<file path="src/rtl/mem_access_initiator_if.sv">
// Data-memory bus between the M-stage load/store initiator and a multi-cycle
// responder. The initiator holds bus_req and every request field steady until
// bus_ack. bus_ack is a single-cycle pulse, and bus_rdata is valid in that same cycle.
interface mem_access_initiator_if #(
    parameter int unsigned ADDR_W = 32
);
    logic              bus_req;
    logic              bus_we;
    logic [ADDR_W-1:0] bus_addr;
    logic [31:0]       bus_wdata;
    logic [3:0]        bus_be;
    logic              bus_ack;
    logic [31:0]       bus_rdata;

    modport master (
        output bus_req, bus_we, bus_addr, bus_wdata, bus_be,
        input  bus_ack, bus_rdata
    );

    modport slave (
        input  bus_req, bus_we, bus_addr, bus_wdata, bus_be,
        output bus_ack, bus_rdata
    );
endinterface

</file>
<file path="src/rtl/mem_access_initiator.sv">
// M-stage load/store initiator. It turns lw/lh/lhu/lb/lbu/sw/sh/sb into one
// req/ack bus transaction and stalls the pipeline while that transaction is
// outstanding. It also builds the store lane enables and data, and
// sign- or zero-extends load data for the W stage.
// FSM: IDLE -> REQ -> DONE -> IDLE. DONE is the one cycle in which the pipeline
// advances. During DONE the same instruction is still present at the inputs,
// so the FSM must not accept a request there.
// Optional feature: define MEM_TRACE_EN to print each acked store.
// The logic is the same whether or not the macro is defined.
module mem_access_initiator #(
    parameter int unsigned TIMEOUT_CYCLES = 256,
    parameter int unsigned ADDR_W         = 32
) (
    input  logic              CLK,
    input  logic              Reset,
    input  logic              MemRead,
    input  logic              MemWrite,
    input  logic [ADDR_W-1:0] MemAddr,
    input  logic [31:0]       MemWD,
    input  logic [1:0]        MemType,
    input  logic              MemSignExt,
    input  logic [31:0]       PCPlus4_M,
    output logic              Stall,
    output logic [31:0]       MemOut,
    output logic              AddrErr,
    output logic              BusErr,
    mem_access_initiator_if.master bus
);
    typedef enum logic [1:0] {IDLE, REQ, DONE} state_t;

    // Last REQ-cycle count before giving up. This value is only used when
    // TIMEOUT_CYCLES != 0.
    localparam logic [31:0] TO_LAST = 32'(TIMEOUT_CYCLES - 1);

    state_t            state_q, state_d;
    logic              req_q, req_d;
    logic              we_q, we_d;
    logic [ADDR_W-1:0] addr_q, addr_d;
    logic [31:0]       wdata_q, wdata_d;
    logic [3:0]        be_q, be_d;
    logic [1:0]        type_q, type_d;
    logic [1:0]        lane_q, lane_d;
    logic              sx_q, sx_d;
    logic [31:0]       out_q, out_d;
    logic              berr_q, berr_d;
    logic [31:0]       cnt_q, cnt_d;

    logic              is_word, is_half, go, expired;
    logic [3:0]        be_in;
    logic [31:0]       wdata_in;

    // Select the addressed lane of the returned word, then extend it to 32 bits.
    function automatic logic [31:0] extend(input logic [31:0] w, input logic [1:0] typ,
                                           input logic [1:0] lane, input logic sx);
        logic [15:0] h;
        logic [7:0]  b;
        h = lane[1] ? w[31:16] : w[15:0];
        case (lane)
            2'd0:    b = w[7:0];
            2'd1:    b = w[15:8];
            2'd2:    b = w[23:16];
            default: b = w[31:24];
        endcase
        case (typ)
            2'b01:   extend = {{16{sx & h[15]}}, h};
            2'b10:   extend = {{24{sx & b[7]}}, b};
            default: extend = w;
        endcase
    endfunction

    // Decode the access size, detect misalignment, and build the store lanes.
    always_comb begin
        is_word  = (MemType == 2'b00) || (MemType == 2'b11);
        is_half  = (MemType == 2'b01);
        AddrErr  = (is_word && (MemAddr[1:0] != 2'b00)) || (is_half && MemAddr[0]);
        go       = (MemRead || MemWrite) && !AddrErr;
        Stall    = ((state_q == IDLE) && go) || (state_q == REQ);
        expired  = (TIMEOUT_CYCLES != 0) && (cnt_q == TO_LAST);
        if (is_word) begin
            be_in    = 4'b1111;
            wdata_in = MemWD;
        end else if (is_half) begin
            be_in    = MemAddr[1] ? 4'b1100 : 4'b0011;
            wdata_in = {2{MemWD[15:0]}};
        end else begin
            be_in    = 4'b0001 << MemAddr[1:0];
            wdata_in = {4{MemWD[7:0]}};
        end
    end

    // Next-state logic. The bus fields are captured once, on entry to REQ,
    // and then held until the transaction ends.
    always_comb begin
        state_d = state_q;
        req_d   = req_q;
        we_d    = we_q;
        addr_d  = addr_q;
        wdata_d = wdata_q;
        be_d    = be_q;
        type_d  = type_q;
        lane_d  = lane_q;
        sx_d    = sx_q;
        out_d   = out_q;
        berr_d  = berr_q;
        cnt_d   = cnt_q;
        case (state_q)
            IDLE: begin
                cnt_d  = '0;
                berr_d = 1'b0;
                if (go) begin
                    state_d = REQ;
                    req_d   = 1'b1;
                    we_d    = MemWrite;
                    addr_d  = {MemAddr[ADDR_W-1:2], 2'b00};
                    wdata_d = wdata_in;
                    be_d    = be_in;
                    type_d  = MemType;
                    lane_d  = MemAddr[1:0];
                    sx_d    = MemSignExt;
                end
            end
            REQ: begin
                cnt_d = cnt_q + 32'd1;
                if (bus.bus_ack) begin
                    state_d = DONE;
                    req_d   = 1'b0;
                    out_d   = extend(bus.bus_rdata, type_q, lane_q, sx_q);
                    berr_d  = 1'b0;
                end else if (expired) begin
                    state_d = DONE;
                    req_d   = 1'b0;
                    out_d   = '0;
                    berr_d  = 1'b1;
                end
            end
            default: begin
                state_d = IDLE;
                berr_d  = 1'b0;
            end
        endcase
    end

    // State register. Reset also drops a request that is in flight.
    always_ff @(posedge CLK) begin
        if (!Reset) begin
            state_q <= IDLE;
            req_q   <= 1'b0;
            we_q    <= 1'b0;
            addr_q  <= '0;
            wdata_q <= '0;
            be_q    <= '0;
            type_q  <= '0;
            lane_q  <= '0;
            sx_q    <= 1'b0;
            out_q   <= '0;
            berr_q  <= 1'b0;
            cnt_q   <= '0;
        end else begin
            state_q <= state_d;
            req_q   <= req_d;
            we_q    <= we_d;
            addr_q  <= addr_d;
            wdata_q <= wdata_d;
            be_q    <= be_d;
            type_q  <= type_d;
            lane_q  <= lane_d;
            sx_q    <= sx_d;
            out_q   <= out_d;
            berr_q  <= berr_d;
            cnt_q   <= cnt_d;
        end
    end

    assign bus.bus_req   = req_q;
    assign bus.bus_we    = we_q;
    assign bus.bus_addr  = addr_q;
    assign bus.bus_wdata = wdata_q;
    assign bus.bus_be    = be_q;
    assign MemOut        = out_q;
    assign BusErr        = berr_q;

`ifdef MEM_TRACE_EN
    // Print each store as it is acked. The pipeline is stalled during REQ,
    // so the PC and byte address at the inputs still belong to this store.
    always_ff @(posedge CLK) begin
        if (Reset && (state_q == REQ) && bus.bus_ack && we_q)
            $display("%d@%h: *%h <= %h", $time, PCPlus4_M - 32'd4, MemAddr,
                     wdata_q & {{8{be_q[3]}}, {8{be_q[2]}}, {8{be_q[1]}}, {8{be_q[0]}}});
    end
`else
    logic unused_trace;
    assign unused_trace = ^PCPlus4_M;
`endif
endmodule
</file>
<file path="src/flat_wrapper.sv">
// flat-port wrapper written by rule: the top's interface ports become plain ports
module mem_access_initiator_flat 
#(
    parameter int unsigned TIMEOUT_CYCLES = 256,
    parameter int unsigned ADDR_W         = 32
)
  (CLK, Reset, MemRead, MemWrite, MemAddr, MemWD, MemType, MemSignExt, PCPlus4_M, Stall, MemOut, AddrErr, BusErr, bus_bus_req, bus_bus_we, bus_bus_addr, bus_bus_wdata, bus_bus_be, bus_bus_ack, bus_bus_rdata);
  mem_access_initiator_if #(.ADDR_W(ADDR_W)) bus_i ();
  input  logic CLK;
  input  logic Reset;
  input  logic MemRead;
  input  logic MemWrite;
  input  logic [ADDR_W-1:0] MemAddr;
  input  logic [31:0] MemWD;
  input  logic [1:0] MemType;
  input  logic MemSignExt;
  input  logic [31:0] PCPlus4_M;
  output logic Stall;
  output logic [31:0] MemOut;
  output logic AddrErr;
  output logic BusErr;
  output wire logic [$bits(bus_i.bus_req)-1:0] bus_bus_req;
  output wire logic [$bits(bus_i.bus_we)-1:0] bus_bus_we;
  output wire logic [$bits(bus_i.bus_addr)-1:0] bus_bus_addr;
  output wire logic [$bits(bus_i.bus_wdata)-1:0] bus_bus_wdata;
  output wire logic [$bits(bus_i.bus_be)-1:0] bus_bus_be;
  input wire logic [$bits(bus_i.bus_ack)-1:0] bus_bus_ack;
  input wire logic [$bits(bus_i.bus_rdata)-1:0] bus_bus_rdata;
  assign bus_bus_req = bus_i.bus_req;
  assign bus_bus_we = bus_i.bus_we;
  assign bus_bus_addr = bus_i.bus_addr;
  assign bus_bus_wdata = bus_i.bus_wdata;
  assign bus_bus_be = bus_i.bus_be;
  assign bus_i.bus_ack = bus_bus_ack;
  assign bus_i.bus_rdata = bus_bus_rdata;
  mem_access_initiator #(.TIMEOUT_CYCLES(TIMEOUT_CYCLES), .ADDR_W(ADDR_W)) u_core (.CLK(CLK), .Reset(Reset), .MemRead(MemRead), .MemWrite(MemWrite), .MemAddr(MemAddr), .MemWD(MemWD), .MemType(MemType), .MemSignExt(MemSignExt), .PCPlus4_M(PCPlus4_M), .Stall(Stall), .MemOut(MemOut), .AddrErr(AddrErr), .BusErr(BusErr), .bus(bus_i));
endmodule
</file>
<file path="config.mk">
export PLATFORM = asap7
export DESIGN_NAME = mem_access_initiator_flat
export DESIGN_NICKNAME = d
export VERILOG_FILES = /design/src/rtl/mem_access_initiator_if.sv /design/src/rtl/mem_access_initiator.sv /design/src/flat_wrapper.sv
export SDC_FILE = /design/constraint.sdc
export NUM_CORES = 1
export LEC_CHECK = 0
export BUFFER_PORTS_ARGS = -buffer_cell BUFx2_ASAP7_75t_R
export CORE_UTILIZATION = 45
export CORNER = BC
export DETAILED_ROUTE_END_ITERATION = 8
export HOLD_SLACK_MARGIN = 10.0
export MAX_ROUTING_LAYER = M5
export PLACE_DENSITY = 0.74
export REMOVE_ABC_BUFFERS = 1
export SLEW_MARGIN = 20
export SYNTH_ARGS = -nofsm -noshare
export SYNTH_HDL_FRONTEND = slang
export SYNTH_SLANG_ARGS = --single-unit
export TNS_END_PERCENT = 1
</file>
<file path="constraint.sdc">
# times in ps, capacitances in fF
create_clock -name CLK -period 220 [get_ports CLK]
set_input_delay 44 -clock CLK [delete_from_list [all_inputs] [get_ports CLK]]
set_output_delay 44 -clock CLK [all_outputs]
set_load 1 [all_outputs]
</file>
---- After elaboration in Yosys (flattened, before gate mapping) ----
Index checks and enable logic that the tools add are counted.
W data, S select, Z words.
cells by class
  add/sub/neg operators ................... 1
  $mul .................................... 0
  div/mod/pow operators ................... 0
  order comparisons ....................... 0
  eq/ne operators ......................... 10
  shift-type cells ........................ 1
  mux-type cells .......................... 21
  bitwise gates (word level) .............. 4
  reduce and logical (&&, ||, !) cells .... 20
operators with widths
  cell                     count
  $mux W32                 4
  $pmux W32 S2             2
  $add A32 B1 Y32 const B  1
  $eq A32 B8 Y1 const B    1
  $pmux W8 S3              1
  $mux W16                 1
  $mux W8                  2
  $mux W4                  3
  $eq A2 B1 Y1 const B     4
  $eq A2 B2 Y1 const B     3
  $logic_not A2 Y1         3
  $mux W2                  3
  $reduce_and A2 Y1        3
  $reduce_bool A2 Y1       3
  $logic_and A1 B1 Y1      4
  $logic_or A1 B1 Y1       4
  $pmux W2 S2              1
  $shl A1 B2 Y4 const A    1
  $mux W1                  3
  $ne A3 B2 Y1 const B     1
  $reduce_and A3 Y1        1
  $reduce_or A3 Y1         1
  $and A1 B1 Y1            2
  $ne A2 B1 Y1 const B     1
  other kinds (3)          4
word-level totals
  flip-flop bits (word level) ............. 140
  bits in latches ......................... 0
  RAM bits ................................ 0
  memory bits (read-only) ................. 0
  word-level logic and storage cells ...... 69
  memories ................................ 0

---- Longest topological paths before layout ----
Gate-level depths: netlist (run 1).
  word-level depth ........................ 8
  mapped depth ............................ 8

---- Worst setup path after synthesis (run 1) ----
Ideal clock, no wire load.
  path kind ............................... flip-flop to flip-flop
  from .................................... reg u_core.cnt_q[0]
  to ...................................... reg u_core.cnt_q[18]
  arrival time ............................ 220.7 ps
  required time ........................... 205.1 ps
  path slack .............................. -15.6 ps
  stages on the path, launching flop included .. 8
  path buffers ............................ 2
  path through ............................ DFFHQNx1 OR4x1 BUFx3 OR5x1 BUFx6f OR4x1 XOR2x2 AND2x4
between the ends
  word-level cells in the longest chain between the ends .. 2
RTL lines
  item                    line                         RTL
  from (decl)             mem_access_initiator.sv:46   logic [31:0] cnt_q, cnt_d;
  from (signal assigned)  mem_access_initiator.sv:170  cnt_q <= cnt_d;
  $add A32 B1 Y32         mem_access_initiator.sv:123  cnt_d = cnt_q + 32'd1;
  $pmux W32 S2            mem_access_initiator.sv:106  case (state_q)
No other way between the ends.
A chain may end at the register's enable or synchronous reset.

---- Final worst setup path (run 1) ----
  from .................................... reg u_core.state_q[0]
  to ...................................... out Stall
between the ends
  word-level cells in the longest chain between the ends .. 3
  elaborated cells between the ends (all ways) .. 4
  those cells by class .................... eq/ne (1); reduce/logical (3)
RTL lines
  item                    line                         RTL
  from (decl)             mem_access_initiator.sv:35   state_t state_q, state_d;
  from (signal assigned)  mem_access_initiator.sv:159  state_q <= state_d;
  $logic_not A2 Y1        mem_access_initiator.sv:77   Stall = ((state_q == IDLE) && go) || (state_q == REQ);
  $logic_and A1 B1 Y1     mem_access_initiator.sv:77
  $logic_or A1 B1 Y1 *    mem_access_initiator.sv:77
  to (decl)               flat_wrapper.sv:18           output logic Stall;
Every way passes the cells marked *; elsewhere a longest branch is shown, timed or not.

==> results of run 1 <==
-- worst reg2reg max path, delay by kind of cell, from the launching register on --
family	cells	stage delay, ps
DFF	1	40
buffers and inverters	1	19
xor gates and xnor gates	1	25
and+or+nand+nor	4	121
-- per-layer routing --
layer,vias to the layer above,routed length [µm],GRT usage [%]
M7,-,0,-
M6,0,0,-
M5,0,82,2.62
M4,106,310,4.98
M3,582,1220,20.0
M2,4686,1010,23.2
M1,3536,-,-
-- registers in the layout, summed over array words and instances (netlist names), 2 cells and up --
register / count
u_core.MemOut: 32
u_core.bus.bus_addr: 30
u_core.bus.bus_be: 4
u_core.bus.bus_wdata: 32
u_core.cnt_q: 32
u_core.lane_q: 2
u_core.state_q: 2
u_core.type_q: 2
-- worst max path at each step --
stage                      startpoint              endpoint  slack [ps]
finish              u_core.state_q[0]                 Stall           5
global route        u_core.state_q[1]                 Stall        -0.5
CTS                 u_core.state_q[1]                 Stall           2
detailed placement    u_core.cnt_q[3]      u_core.cnt_q[26]           5
global placement      u_core.cnt_q[3]      u_core.cnt_q[28]           5
floorplan                  MemType[0]  u_core.bus.bus_be[1]        -245
-- placed cells by master (no fill, tap or decap), types with 10 or more instances in the layout --
master and count:
BUFx2 281, DFFHQNx1 140, INVx1 119, AO21x1 102, OA211x2 84, AND2x2 56, BUFx3 44, OR3x1 36
OA21x2 28, NAND2x1 23, AO32x1 23, AND3x1 21, OR4x1 20, XOR2x2 20, BUFx10 16, OAI22x1 11
OR5x1 10
-- per-stage QoR --
step / setup slack, ps / setup TNS (ps) / hold WS [ps] / cell area (µm²) / cells
floorplan: -245 / -18106 / 34.4 / 99.6 / 770
global placement: 5.16 / 0 / 35.5 / 123 / 1136
detailed placement: 4.84 / 0 / 35.5 / 123 / 1136
CTS: 2.09 / 0 / 10.0 / 134 / 1216
global route: -0.465 / -0.465 / 10.2 / 136 / 1247
finish: 5.26 / 0 / 12.2 / 136 / 1247
-- Yosys cell counts --
cell type	instances
DFFHQNx1	140
INVx1	120
AO21x1	103
OA211x2	84
BUFx2	65
AND2x2	57
OR3x1	36
OA21x2	28
NAND2x1	24
AO32x1	23
AND3x1	21
OR4x1	20
XOR2x2	20
OAI22x1	11
OR5x1	10
AO221x1	9
OR2x2	8
AND5x1	7
AOI22x1	7
NOR2x1	7
AND4x1	6
AO222x2	6
OAI21x1	6
AOI21x1	4
AND2x4	3
OA22x2	3
XNOR2x2	3
AOI221x1	1
BUFx3	1
BUFx6f	1
NOR3x1	1
TIELOx1	1
-- power by group --
group	internal [mW]	switching (mW)	leakage (nW)	total [mW]
registers	1.06	0.0257	22.8	1.08
logic	0.351	0.302	59.3	0.654
clock network	0.666	0.501	5.87	1.17
total	2.07	0.829	88.0	2.90
-- logic make-up after synthesis --
| family | Yosys count |
|---|---|
| and+or+nand+nor | 200 |
| AOI/OAI and AO/OA | 285 |
| buffers and inverters | 187 |
| other | 1 |
| xor gates and xnor gates | 23 |
| DFF | 140 |
-- area by class of cell --
cell class | count | area (µm²)
Fill cell | 1217 | 93.4
Multi-Input combinational cell | 508 | 53.6
Sequential cell | 140 | 40.8
Timing Repair Buffer | 333 | 25.5
Inverter | 120 | 5.26
Clock buffer | 20 | 4.68
Tap cell | 112 | 3.27
Clock inverter | 12 | 2.78
Tie cell | 2 | 0.0875
-- timing repair --
item,4_1_cts,5_1_grt
endpoints found under the setup margin,1,1
pin swaps,1,0
resized for setup,2,0
hold buffers,46,29
hold endpoints to repair,47,29
setup buffers,2,2
==> impl_metrics.ini, run 1 <==
[setup_path]
timing.rr.start = u_core.cnt_q[3]
worstPathRequired_ps = 176
path_class = reg2out
rr_endpoint = u_core.cnt_q[26]
cp_max_fo = 6
critical_path_depth = 4
worst-path-buf-inv = 2
r2r_cells = 6
crit_slowest_cell = DFFHQNx1
crit_path_start_kind = flop
crit_family = flip-flops
crit_path_end_kind = primary output
arrival_ps = 171
reg2reg_slack_ps = 7
crit_chain = INVx2 > AND2x4 > AO21x1 > BUFx2
cpPeakStageDelay_ps = 43

[power]
total_leakage_power_nw = 88.0
power.total_mw = 2.90
p_per_area_mw_per_mm2 = 21300
vdd_drop_max_uv = 7240

[sta]
fin_skew_ps = 5.43
final-setup-viol-count = 0
maxSlewViolCount = 0
fmax_mhz = 4660
finalCritPeriodShare_pct = 97.6
worst_pin_slew_ps = 92.3
relSlewSlack_pct = 71.2
hold_viol = 0
fin_crit_ps = 215

[global_routing]
grt_max_degree = 47
grt_overflow = 0
grt_pass1_wl_mm = 4.04
grt_usage_pct = 13.5
grt_pass1_vias = 8282

[die]
dieArea_um2 = 297
die_h_um = 17.2
initial_core_util_pct = 45.6
die_w_um = 17.2
placeableCoreArea_um2 = 229
num_rows = 56
pin_count = 241

[yosys]
ys_ff_latch = 140
netlist_area_um2 = 105
yosys.area_share.adder_pct = 0
synth_area_leaders = DFFHQNx1 (39%), OA211x2 (9.4%), AO21x1 (8.6%), INVx1 (5.0%), AND2x2 (4.8%)
synth_comb_area_leader = compound AO/OA/AOI/OAI gates
synth_warnings = 1
synth_xor_area_share_pct = 3.53
synth-simple-area-share_pct = 17.8
yosysUniqueCellTypes = 32
ys_seq_area_share_pct = 39.1
synth_compound_area_share_pct = 29.8
syn_inst = 836
syn_avg_cell_area_um2 = 0.125
yosys.area.top_type = DFFHQNx1
synth_top_area_share_pct = 39.1

[hold_path]
hold_path_end = u_core.bus.bus_addr[21]
hp-class = in2reg
hold_depth = 3
hold_path_startpoint = MemAddr[21]

[route]
drtAntennaViolNets = 0
drt_pass1_iterations = 4
drc_errors = 0
wl_per_cell_um = 2.10
vias = 8910
vias_per_cell = 7.15
drt_first_iter_violations = 192
wirelength_mm = 2.62

[clock_network]
ctsHtreeMaxLevel = 4
cts_tree = done
clock-root-buffer = BUFx4
clk_latency_ps = 64
clk_pin_slew_ps = 13
numClockSinks = 140
cts.path.max_buffers = 2
cts_buffers = 17

[status]
status = complete, no violations

[placed_design]
portBuffers = 206
hpwl_mm = 1.84
place_congestion = 0.625

[flow_run]
maxCapViolations = 0

[cells_and_area]
drive_gt1_share_pct = 51.1
final_util_pct = 59.3
nets = 1258
area.growth.synth_to_final_pct = 30.1
antennaDiodeCount = 0
Note: power is estimated with default switching activity, not from simulation.
==> run 2, diff against run 1 <==
--- a/config.mk
+++ b/config.mk
@@ -12,7 +12,6 @@
 export HOLD_SLACK_MARGIN = 10.0
 export MAX_ROUTING_LAYER = M5
 export PLACE_DENSITY = 0.74
-export REMOVE_ABC_BUFFERS = 1
 export SLEW_MARGIN = 20
 export SYNTH_ARGS = -nofsm -noshare
 export SYNTH_HDL_FRONTEND = slang
==> constraint.sdc (replaced) <==
# times in ps, capacitances in fF
create_clock -name CLK -period 220 [get_ports CLK]
set_input_delay 44 -clock CLK [delete_from_list [all_inputs] [get_ports CLK]]
set_output_delay 44 -clock CLK [all_outputs]
set_load 5 [all_outputs]
==> impl_metrics.ini, run 2 (synthesis results as in run 1) <==
[status]
status = complete, but fails checks
violations = setup timing

[hold_path]
hold_depth = 3
hold_path_startpoint = MemAddr[17]
hold_path_end = u_core.bus.bus_addr[17]
hp-class = in2reg

[placed_design]
hpwl_mm = 1.86
portBuffers = 206
place_congestion = 0.644
dpl.cell_count = 1137

[clock_network]
ctsHtreeMaxLevel = 4
clock-root-buffer = BUFx4
numClockSinks = 140
cts_tree = done
clk_pin_slew_ps = 13
cts_buffers = 17
cts.path.max_buffers = 2
clk_latency_ps = 63

[sta]
worst_pin_slew_ps = 172
hold_viol = 0
rsz0062_at_grt = true
relSlewSlack_pct = 46.3
layout_setup_ws_ps = -4.33
final-setup-viol-count = 2
finalCritPeriodShare_pct = 102
fmax_mhz = 4460
fin_crit_ps = 224
maxSlewViolCount = 0
fin_skew_ps = 4.47

[setup_path]
crit_chain = BUFx3 > OA211x2 > AO21x1 > BUFx3
r2r_cells = 6
worst-path-buf-inv = 2
reg2reg_slack_ps = -0.9
arrival_ps = 180
rr_endpoint = u_core.cnt_q[26]
crit_path_end_kind = primary output
crit_slowest_cell = DFFHQNx1
crit_path_start_kind = flop
critical_path_depth = 4
cp_max_fo = 4
crit_path_frequent_cell = BUFx3
timing.rr.start = u_core.cnt_q[2]
cpPeakStageDelay_ps = 39
worstPathRequired_ps = 176
path_class = reg2out
crit_family = compound AO/OA/AOI/OAI gates

[route]
m4_wirelength_um = 232
vias_per_cell = 7.29
vias = 8900
drt_first_iter_violations = 236
wl_per_cell_um = 2.11
dr_wl_m3_mm = 1.24
wirelength_mm = 2.58
drtAntennaViolNets = 0
top_layer = M5
wl_m2_um = 961
drt_pass1_iterations = 4
drc_errors = 0

[die]
initial_core_util_pct = 45.6
die_w_um = 17.2
die_h_um = 17.2
pin_count = 241
dieArea_um2 = 297
placeableCoreArea_um2 = 229
num_rows = 56

[global_routing]
grt_usage_pct = 13.3
grt_pass1_vias = 8247
grt_overflow = 0
grt_max_degree = 82
grt_pass1_wl_mm = 4.01

[cells_and_area]
area.growth.synth_to_final_pct = 27.3
final_util_pct = 58.0
multi_input_area_um2 = 53.8
drive_gt1_share_pct = 50.0
final_common_cell = BUFx2
fillers = 1160
fin_cells = 1221
seqCellArea_um2 = 40.8
nets = 1233
antennaDiodeCount = 0
final_cell_mix = BUFx2 (253), DFFHQNx1 (139), INVx1 (120), AO21x1 (102), OA211x2 (84)

[flow_run]
maxCapViolations = 0

[power]
total_leakage_power_nw = 87.2
p_per_area_mw_per_mm2 = 22300
vdd_drop_max_uv = 6320
run 2: cell count changes in the layout (fill, tap and decap cells not counted), sizes merged:
| cell | previous run | this run |
|---|---|---|
| BUF | 353 | 331 |
| CKINVDC | 6 | 0 |
| INV | 126 | 128 |
run 2: cell type report:
class	instances	area share [%]
clock buffers	23	4.04
clock inverters	8	0.570
inverters	120	3.94
multi-input cells	508	40.4
flip-flops and latches	140	30.7
well taps	112	2.45
tie cells	2	0.0657
repair buffers	308	17.9
run 2: worst min-delay path, delay by kind of cell:
family	cells	cell delay, ps
AOI/OAI and AO/OA	1	21
buffers and inverters	2	22
run 2: what timing repair did:
action | CTS | global route
hold buffers | 43 | 5
setup endpoints to repair | 2 | 26
pin swaps | 2 | 4
setup buffers | 5 | 0
gates resized for setup | 2 | 2
endpoints found under the hold margin | 43 | 5
run 2: worst max path at each step:
stage	startpoint	endpoint	slack, ps
detailed placement	u_core.cnt_q[2]	u_core.cnt_q[26]	-3
floorplan	u_core.cnt_q[0]	u_core.cnt_q[18]	-16
global route	u_core.state_q[1]	Stall	-11
finish	u_core.state_q[1]	Stall	-4
global placement	u_core.cnt_q[2]	u_core.cnt_q[28]	-2
CTS	u_core.state_q[1]	Stall	-7
run 2: per-stage QoR:
stage / area, µm² / setup WS (ps) / power (mW) / hold slack, ps / TNS (ps)
final: 133 / -4.33 / 2.97 / 13.4 / -5.25
after global routing: 133 / -10.8 / 3.04 / 10.1 / -16.4
after CTS: 133 / -6.57 / 2.98 / 11.1 / -6.57
after detailed placement: 123 / -3.36 / 1.82 / 35.5 / -8.19
after global placement: 123 / -1.91 / 1.82 / 35.2 / -5.24
after floorplan: 105 / -15.6 / 1.66 / 34.4 / -89.3
run 2: report_power, final:
part           internal (mW)  total [mW]  switching (mW)
clock                  0.726        1.15           0.427
sequential              1.06        1.08          0.0244
combinational          0.348       0.738           0.390
run 2: layer usage:
metal	track usage, %	vias up
M1	-	3485
M2	22.9	4681
M3	20.2	571
M4	2.77	163
M5	4.19	0
M6	-	0
M7	-	-
==> run 3, diff against run 2 <==
--- a/config.mk
+++ b/config.mk
@@ -6,12 +6,11 @@
 export NUM_CORES = 1
 export LEC_CHECK = 0
 export BUFFER_PORTS_ARGS = -buffer_cell BUFx2_ASAP7_75t_R
-export CORE_UTILIZATION = 45
+export CORE_UTILIZATION = 35
 export CORNER = BC
 export DETAILED_ROUTE_END_ITERATION = 8
 export HOLD_SLACK_MARGIN = 10.0
 export MAX_ROUTING_LAYER = M5
-export PLACE_DENSITY = 0.74
 export SLEW_MARGIN = 20
 export SYNTH_ARGS = -nofsm -noshare
 export SYNTH_HDL_FRONTEND = slang
==> constraint.sdc (replaced) <==
# times in ps, capacitances in fF
create_clock -name CLK -period 220 [get_ports CLK]
set_input_delay 44 -clock CLK [delete_from_list [all_inputs] [get_ports CLK]]
set_output_delay 44 -clock CLK [all_outputs]
set_load 1 [all_outputs]
==> impl_metrics.ini, run 3 (synthesis results as in run 1) <==
[status]
status = complete, but fails checks
violations = setup timing

[die]
placeableCoreArea_um2 = 293
dieArea_um2 = 372
die_w_um = 19.3
pin_count = 241
die_h_um = 19.3
num_rows = 63
initial_core_util_pct = 35.7

[power]
total_leakage_power_nw = 86.0
p_per_area_mw_per_mm2 = 21300
p_sw_mw = 0.805
combPwrFrac_pct = 22.9
p_int_mw = 2.03
netSwitchingFraction_pct = 28.4
p_seq_share_pct = 38.1
p_clk_share_pct = 39.0
vdd_drop_max_uv = 7300

[sta]
final-setup-viol-count = 3
fin_skew_ps = 4.85
layout_setup_ws_ps = -4.43
relSlewSlack_pct = 71.4
hold_viol = 0
worst_pin_slew_ps = 91.4
fmax_mhz = 4460
hold_ws_ps = 12.5
finalCritPeriodShare_pct = 102
rsz0062_at_grt = true
maxSlewViolCount = 0
fin_crit_ps = 224

[cells_and_area]
final_util_pct = 45.5
fillers = 1575
final_cell_mix = BUFx2 (257), DFFHQNx1 (139), INVx1 (120), AO21x1 (102), OA211x2 (84)
stdcell_area_um2 = 133
drive_gt1_share_pct = 50.0
final_common_cell = BUFx2
antennaDiodeCount = 0
area.growth.synth_to_final_pct = 27.4
nets = 1232
fin_cells = 1235

[route]
drc_errors = 0
m4_wirelength_um = 252
wirelength_mm = 2.73
drtAntennaViolNets = 0
wl_m2_mm = 1.06
wl_per_cell_um = 2.21
drt_first_iter_violations = 209
vias_per_cell = 7.06
drt_pass1_iterations = 4
vias = 8720
dr_wl_m3_mm = 1.25

[setup_path]
arrival_ps = 180
crit_path_end_kind = primary output
worstPathRequired_ps = 176
cp_max_fo = 4
crit_path_start_kind = flop
path_class = reg2out

[global_routing]
grt_usage_pct = 11.4
grt_max_degree = 72
grt_overflow = 0
grt_pass1_wl_mm = 4.14
grt_pass1_vias = 8035

[clock_network]
cts.path.max_buffers = 2
cts_buffers = 17
numClockSinks = 140
clk_latency_ps = 64
clock-root-buffer = BUFx4
cts_tree = done
clk_pin_slew_ps = 14
ctsHtreeMaxLevel = 4

[placed_design]
dpl.cell_count = 1149
place_ws_ps = -5.62
portBuffers = 206
hpwl_mm = 1.99
placed_area_um2 = 123
place_congestion = 0.614

[hold_path]
hp-class = in2reg

[flow_run]
maxCapViolations = 0
==> run 3: changes by cell type in the layout (fill, tap and decap cells not counted), sizes merged <==
cell	change
BUF	-4
CKINVDC	+2
INV	+2
==> run 3: worst max-delay path, stage by stage, from the launching register on <==
cell and delay (ps):
DFFHQNx1 39, BUFx3 18, OA211x2 29, AO21x1 16, BUFx3 14
==> run 3: layer usage <==
layer  up-vias  share of wire [%]  global-route usage (%)
M2        4564                 39                    19.9
M7           -                  0                       -
M3         516                 46                    16.7
M6           0                  0                       -
M4         156                9.2                    3.04
M5           0                6.0                    3.23
M1        3484                  -                       -
==> run 3: stage by stage <==
stage               TNS, ps  power (mW)
finish                -7.43        2.84
global placement      -13.8        1.74
floorplan             -89.3        1.57
global route          -25.5        2.91
detailed placement    -16.3        1.74
CTS                   -9.76        2.85
==> run 3: final timing paths <==
kind / startpoint / slack [ps] / cells past startpoint / endpoint
worst max-delay path: u_core.state_q[1] / -4 / 4 / Stall
worst min-delay path: MemAddr[10] / 12 / 3 / u_core.bus.bus_addr[10]
worst max register to register: u_core.cnt_q[2] / -2 / 6 / u_core.cnt_q[28]
worst min register to register: u_core.MemOut[12] / 36 / 1 / u_core.MemOut[12]
==> run 3: area by class of cell <==
cell class	instances	area (µm²)	share of cell area, %
Clock buffer	20	4.48	3.36
Clock inverter	12	1.81	1.36
Inverter	120	5.25	3.94
Multi-Input combinational cell	508	53.6	40.2
Sequential cell	140	40.8	30.7
Tap cell	126	3.67	2.76
Tie cell	2	0.0875	0.0657
Timing Repair Buffer	307	23.5	17.7
==> run 3: power groups by stage <==
stage	combinational [mW]	clock, mW	sequential [mW]
after floorplan	0.462	0	1.11
after global placement	0.625	0	1.11
after detailed placement	0.626	0	1.11
after CTS	0.650	1.12	1.08
after global routing	0.680	1.15	1.08
final	0.649	1.11	1.08
==> run 3: repair_timing <==
| action | CTS | global route |
|---|---|---|
| setup buffers | 2 | 0 |
| gates cloned | 0 | 0 |
| endpoints found under the setup margin | 4 | 7 |
| pin swaps | 5 | 2 |
| endpoints found under the hold margin | 47 | 4 |
| hold buffers | 48 | 4 |
| resized for setup | 2 | 1 |
